--- config.mk ---
export PLATFORM = asap7
export DESIGN_NAME = wr_err_responder
export DESIGN_NICKNAME = d
export VERILOG_FILES = /design/src/rtl/wr_err_responder.sv
export SDC_FILE = /design/constraint.sdc
export NUM_CORES = 2
export LEC_CHECK = 0
export CORE_MARGIN = 2
export CORE_UTILIZATION = 58
export CORNER = BC
export DETAILED_ROUTE_END_ITERATION = 10
export DONT_BUFFER_PORTS = 1
export PLACE_DENSITY = 0.9
export SLEW_MARGIN = 20
export SYNTH_ARGS = -nofsm -noshare
export SYNTH_HDL_FRONTEND = slang
export SYNTH_SLANG_ARGS = --single-unit
--- constraint.sdc ---
# times in ps, capacitances in fF
create_clock -name clk_i -period 1520 [get_ports clk_i]
set_input_delay 228 -clock clk_i [delete_from_list [all_inputs] [get_ports clk_i]]
set_output_delay 228 -clock clk_i [all_outputs]
set_load 2 [all_outputs]
--- src/rtl/wr_err_responder.sv ---
//------------------------------------------------------------------------------
// Module   : wr_err_responder
// Summary  : Terminates AXI write traffic with in-order SLVERR B responses
//            while the subordinate is isolated by the write guard.
// Revision : 1.0
//------------------------------------------------------------------------------
`default_nettype none

module wr_err_responder #(
   parameter int MaxWrTxns = 32,
   parameter int IdWidth   = 4
) (
   input  logic               clk_i,
   input  logic               rst_i,
   input  logic               isolate_i,
   input  logic               pend_valid_i,
   output logic               pend_ready_o,
   input  logic [IdWidth-1:0] pend_id_i,
   input  logic [7:0]         pend_len_i,
   input  logic               pend_wdone_i,
   input  logic               aw_valid_i,
   output logic               aw_ready_o,
   input  logic [IdWidth-1:0] aw_id_i,
   input  logic [7:0]         aw_len_i,
   input  logic               w_valid_i,
   output logic               w_ready_o,
   input  logic               w_last_i,
   output logic               b_valid_o,
   input  logic               b_ready_i,
   output logic [IdWidth-1:0] b_id_o,
   output logic [1:0]         b_resp_o,
   output logic               busy_o,
   output logic               proto_err_o
);

   localparam int c_PW = (MaxWrTxns > 1) ? $clog2(MaxWrTxns) : 1;
   localparam int c_OW = $clog2(MaxWrTxns + 1);
   localparam logic [c_PW-1:0] c_LAST_IDX = c_PW'(MaxWrTxns - 1);
   localparam logic [c_OW-1:0] c_FULL_OCC = c_OW'(MaxWrTxns);

   typedef enum logic [1:0] {
      S_IDLE   = 2'd0,
      S_ACTIVE = 2'd1,
      S_DRAIN  = 2'd2
   } state_t;

   state_t             r_state;
   logic [IdWidth-1:0] r_id    [MaxWrTxns];
   logic [7:0]         r_len   [MaxWrTxns];
   logic [7:0]         r_cnt   [MaxWrTxns];
   logic               r_wdone [MaxWrTxns];
   logic [c_PW-1:0]    r_wr_ptr;
   logic [c_PW-1:0]    r_w_ptr;
   logic [c_PW-1:0]    r_b_ptr;
   logic [c_OW-1:0]    r_occ;
   logic [c_OW-1:0]    r_wpend;
   logic               r_proto_err;

   logic            w_full;
   logic            w_pend_ready;
   logic            w_aw_ready;
   logic            w_push_pend;
   logic            w_push_aw;
   logic            w_push;
   logic            w_cur_done;
   logic            w_w_avail;
   logic            w_w_ready;
   logic            w_w_hs;
   logic            w_last_beat;
   logic            w_w_adv;
   logic            w_b_valid;
   logic            w_pop;
   logic [c_OW-1:0] w_occ_nxt;

   function automatic logic [c_PW-1:0] f_next(input logic [c_PW-1:0] p);
      return (p == c_LAST_IDX) ? '0 : p + 1'b1;
   endfunction

   assign w_full       = (r_occ == c_FULL_OCC);
   assign w_pend_ready = (r_state == S_ACTIVE) && !w_full;
   assign w_aw_ready   = w_pend_ready && !pend_valid_i;
   assign w_push_pend  = pend_valid_i && w_pend_ready;
   assign w_push_aw    = aw_valid_i && w_aw_ready;
   assign w_push       = w_push_pend || w_push_aw;

   // r_wpend counts entries not yet passed by w_ptr; it disambiguates
   // w_ptr == wr_ptr between "nothing to drain" and "full, all undrained".
   assign w_cur_done  = r_wdone[r_w_ptr];
   assign w_w_avail   = (r_state != S_IDLE) && (r_wpend != '0);
   assign w_w_ready   = w_w_avail && !w_cur_done;
   assign w_w_hs      = w_w_ready && w_valid_i;
   assign w_last_beat = (r_cnt[r_w_ptr] == r_len[r_w_ptr]);
   assign w_w_adv     = w_w_avail && (w_cur_done || (w_valid_i && w_last_beat));

   assign w_b_valid = (r_occ != '0) && r_wdone[r_b_ptr];
   assign w_pop     = w_b_valid && b_ready_i;
   assign w_occ_nxt = r_occ + c_OW'(w_push) - c_OW'(w_pop);

   always_ff @(posedge clk_i or posedge rst_i) begin
      if (rst_i) begin
         r_state     <= S_IDLE;
         r_wr_ptr    <= '0;
         r_w_ptr     <= '0;
         r_b_ptr     <= '0;
         r_occ       <= '0;
         r_wpend     <= '0;
         r_proto_err <= 1'b0;
         for (int i = 0; i < MaxWrTxns; i++) begin
            r_id[i]    <= '0;
            r_len[i]   <= '0;
            r_cnt[i]   <= '0;
            r_wdone[i] <= 1'b0;
         end
      end else begin
         case (r_state)
            S_IDLE:   if (isolate_i) r_state <= S_ACTIVE;
            S_ACTIVE: if (!isolate_i) r_state <= (w_occ_nxt != '0) ? S_DRAIN : S_IDLE;
            S_DRAIN: begin
               if (isolate_i)          r_state <= S_ACTIVE;
               else if (r_occ == '0)   r_state <= S_IDLE;
            end
            default:  r_state <= S_IDLE;
         endcase

         r_proto_err <= w_w_hs && (w_last_i != w_last_beat);

         if (w_w_hs) begin
            r_cnt[r_w_ptr] <= r_cnt[r_w_ptr] + 8'd1;
            if (w_last_beat) r_wdone[r_w_ptr] <= 1'b1;
         end
         if (w_w_adv) r_w_ptr <= f_next(r_w_ptr);

         if (w_pop) begin
            r_wdone[r_b_ptr] <= 1'b0;
            r_b_ptr          <= f_next(r_b_ptr);
         end

         // Push slot can never alias b_ptr or w_ptr's live entry, so it wins last.
         if (w_push) begin
            r_id[r_wr_ptr]    <= w_push_pend ? pend_id_i  : aw_id_i;
            r_len[r_wr_ptr]   <= w_push_pend ? pend_len_i : aw_len_i;
            r_cnt[r_wr_ptr]   <= 8'd0;
            r_wdone[r_wr_ptr] <= w_push_pend && pend_wdone_i;
            r_wr_ptr          <= f_next(r_wr_ptr);
         end

         r_occ   <= w_occ_nxt;
         r_wpend <= r_wpend + c_OW'(w_push) - c_OW'(w_w_adv);
      end
   end

   assign pend_ready_o = w_pend_ready;
   assign aw_ready_o   = w_aw_ready;
   assign w_ready_o    = w_w_ready;
   assign b_valid_o    = w_b_valid;
   assign b_id_o       = r_id[r_b_ptr];
   assign b_resp_o     = w_b_valid ? 2'b10 : 2'b00;
   assign busy_o       = (r_state != S_IDLE);
   assign proto_err_o  = r_proto_err;

endmodule

`default_nettype wire

==> reports/qor.csv <==
metric,value,unit
Syn Std Cell Area,569,um2
TritonCTS buffer count,36,
Placeable Area,971,um2
DR WL M4,3070,um
vias in the first global route,35200,
Pwr Density,6740,nW/um2
row count,115,
Crit. Startpoint,r_w_ptr[1]$_DFFE_PP0P_,
WP data required,1581,ps
die height,35.3,um
Final setup violation count,0,
Crit. End Element,flip-flop,
Least-Margin Pin Slew,326,ps
largest family of logic cells by synthesized area,compound AO/OA/AOI/OAI gates,
M2 wire length,3830,um
fraction of registers with async set/reset,100,%
Die X,35.3,um
Leak,314,nW
vias per cell,8.88,
Initial Util,58.6,%
"Clk pin slew, worst setup/hold paths",18,ps
final antenna-violating net count,0,
"Arr. time, crit path",843,ps
M3 WL,7130,um
ratio of cells with drive above 1 in the final layout,30.3,%
drt total wl,14500,um
Placer Congestion,0.614,
Hold Crit Start,r_len[68]$_DFFE_PP0P_,
fill count,4453,
CTS tree,done,
post-synthesis adder-cell area fraction,0.0717,%
worst flop-to-flop path startpoint,r_w_ptr[1]$_DFFE_PP0P_,
H-Tree Depth,2,
1st-iter DRT viols,1741,
# DRC,0,
Max Freq,1280,MHz
top_reg_cell synth,DFFASRHQNx1,
number of port buffers,0,
Max-Cap Viols,0,
sequential share of the synthesized area,46.8,%
CTS sink cnt,702,
DR vias,41600,
Inserted Diodes,0,
I/O pin count,45,
failing checks,max-slew violations,
maximum clock insertion buffer count,3,
Hold Crit Class,reg -> reg,
Compound-Gate Fraction of Synth Area,26.1,%
Max Slew Vio Count,14,
Fin. Hold Viols,0,
GRT Total Usage,13.5,%
first-pass GRT wire length,21200,um
grt total ovfl,0,
Critical Path Fanout Max,121,
final critical-path required period,782,ps
simple-gate share of the synthesized area,17.7,%
number of synthesized register bits,702,
synth warn,1,
"commonest non-fill, non-tap cell in the layout",NAND2x1,
1st-pass router iterations,6,
CTS Hold Buffers Added,0,
CP Launch Type,flip-flop,
post-route setup TNS,0,ps
Unique masters post-synth,45,
HPWL after DPL,9000,um
status,finished with violations,
post-synthesis cell count,3974,
Clock Skews,11.0,ps
WS Path Type,reg -> reg,
unrepaired setup endpoints after global routing,false,
root buffer cell,BUFx8,
Final Cycle Share,51.4,%
Slew headroom,-1.77,%
"commonest non-fill, non-tap cells in the layout","NAND2x1 (851), DFFASRHQNx1 (702), TIEHIx1 (702)",
peak supply drop,3580,uV
largest net degree at the start of global routing,131,
"Core Util, Final",61.7,%
post-cts resize count,0,
Area growth syn-to-layout,5.19,%
Syn Area/Cell,0.143,um2
Post-CTS Setup Inserts,0,
XOR/XNOR Fraction of Synth Area,1.28,%
area of the die,1250,um2
clock latency on the worst-skew pair,78,ps
WL/cell,3.10,um
layout net count,4410,
==> final timing paths <==
kind | depth (start not counted) | slack, ps | endpoint
worst max-delay path | 17 | 738 | r_wpend[4]$_DFF_PP0_
max in group asynchronous | 4 | 1078 | r_len[12]$_DFFE_PP0P_
worst min-delay path | 2 | 48 | r_len[68]$_DFFE_PP0P_
worst max register to register | 17 | 738 | r_wpend[4]$_DFF_PP0_
worst min register to register | 2 | 48 | r_len[68]$_DFFE_PP0P_
min in group asynchronous | 1 | 145 | r_len[51]$_DFFE_PP0P_
==> synth_stat cells, drive strengths merged, types with 4 or more instances <==
| cell | n | area [um2] |
|---|---|---|
| AO32 | 28 | 3.27 |
| XOR2 | 11 | 1.79 |
| OR4 | 57 | 5.82 |
| OA211 | 569 | 66.4 |
| AO33 | 6 | 0.875 |
| OA21 | 524 | 53.5 |
| OR5 | 15 | 1.75 |
| INV | 338 | 14.9 |
| OR3 | 54 | 4.72 |
| AND2 | 20 | 1.87 |
| OR2 | 45 | 3.94 |
| AO221 | 10 | 1.46 |
| OA22 | 4 | 0.583 |
| OAI21 | 24 | 2.80 |
| XNOR2 | 34 | 5.48 |
| AND3 | 48 | 4.24 |
| DFFASRHQN | 702 | 266 |
| BUF | 383 | 30.9 |
| NOR2 | 22 | 2.04 |
| AO21 | 180 | 15.7 |
| NAND2 | 852 | 74.6 |
| OAI22 | 23 | 3.35 |
| AND4 | 14 | 1.44 |
==> area by class of cell <==
cell class	instances	area [um2]	share of cell area [%]
Multi-Input combinational cell	2549	257	42.9
Timing Repair Buffer	45	6.36	1.06
Clock inverter	6	0.554	0.0926
Clock buffer	56	14.4	2.40
Inverter	338	15.0	2.50
Tap cell	288	8.40	1.40
Tie cell	703	30.7	5.14
Sequential cell	702	266	44.5
==> state kept, by name, indices dropped and copies added, names as in the netlist <==
| name | count |
|---|---|
| proto_err_o | 1 |
| r_b_ptr | 5 |
| r_cnt | 256 |
| r_id | 128 |
| r_len | 256 |
| r_occ | 6 |
| r_state | 2 |
| r_w_ptr | 5 |
| r_wdone | 32 |
| r_wpend | 6 |
| r_wr_ptr | 5 |
==> power by group <==
| group | internal (mW) | switching [mW] |
|---|---|---|
| Combinational | 1.01 | 1.06 |
| Sequential | 1.18 | 0.274 |
| Clock | 0.267 | 0.246 |
| Total | 2.45 | 1.58 |
==> per-stage QoR <==
stage | setup WS [ps] | total power [mW] | hold slack, ps | area [um2] | instances
2_1_floorplan | 615 | 3.35 | 46.9 | 600 | 4675
3_3_place_gp | 837 | 3.44 | 48.1 | 580 | 4605
3_5_place_dp | 819 | 3.47 | 47.8 | 581 | 4613
4_1_cts | 782 | 3.97 | 48.1 | 596 | 4675
5_1_grt | 760 | 4.11 | 49.3 | 599 | 4687
6_report | 738 | 4.03 | 48.0 | 599 | 4687
==> logic make-up (layout without fill, tap and decap cells) <==
kind of cell | count (synthesis) | after routing
AND/OR/NAND/NOR | 1130 | 1130
adder cells (fa/ha/maj) | 2 | 2
XOR/XNOR | 45 | 45
other | 2 | 703
AO/OA/AOI/OAI | 1372 | 1372
flip-flops | 702 | 702
buffers and inverters | 721 | 445
==> metal layers <==
layer  up-vias  GRT usage (%)  part of all wire, %
M7           -              0                    0
M4         410           5.58                   21
M6           0         0.0245                0.076
M1       13700              -                    -
M2       22600           30.3                   26
M3        4975           27.5                   49
M5          14           2.99                  3.2
==> worst max-delay path, cell delays in order, from the launching register on <==
cell and delay, ps:
DFFASRHQNx1 54, BUFx6f 30, BUFx6f 61, BUFx3 76, OA211x2 52, OA21x2 19
OR4x1 24, OR5x1 31, XOR2x2 27, AND4x1 29, AO21x1 41, XNOR2x2 33
NAND2x1 11, FAx1 28, INVx1 10, OR4x1 27, OA21x2 14, XNOR2x2 20
Note: power is estimated with default switching activity, not from simulation.
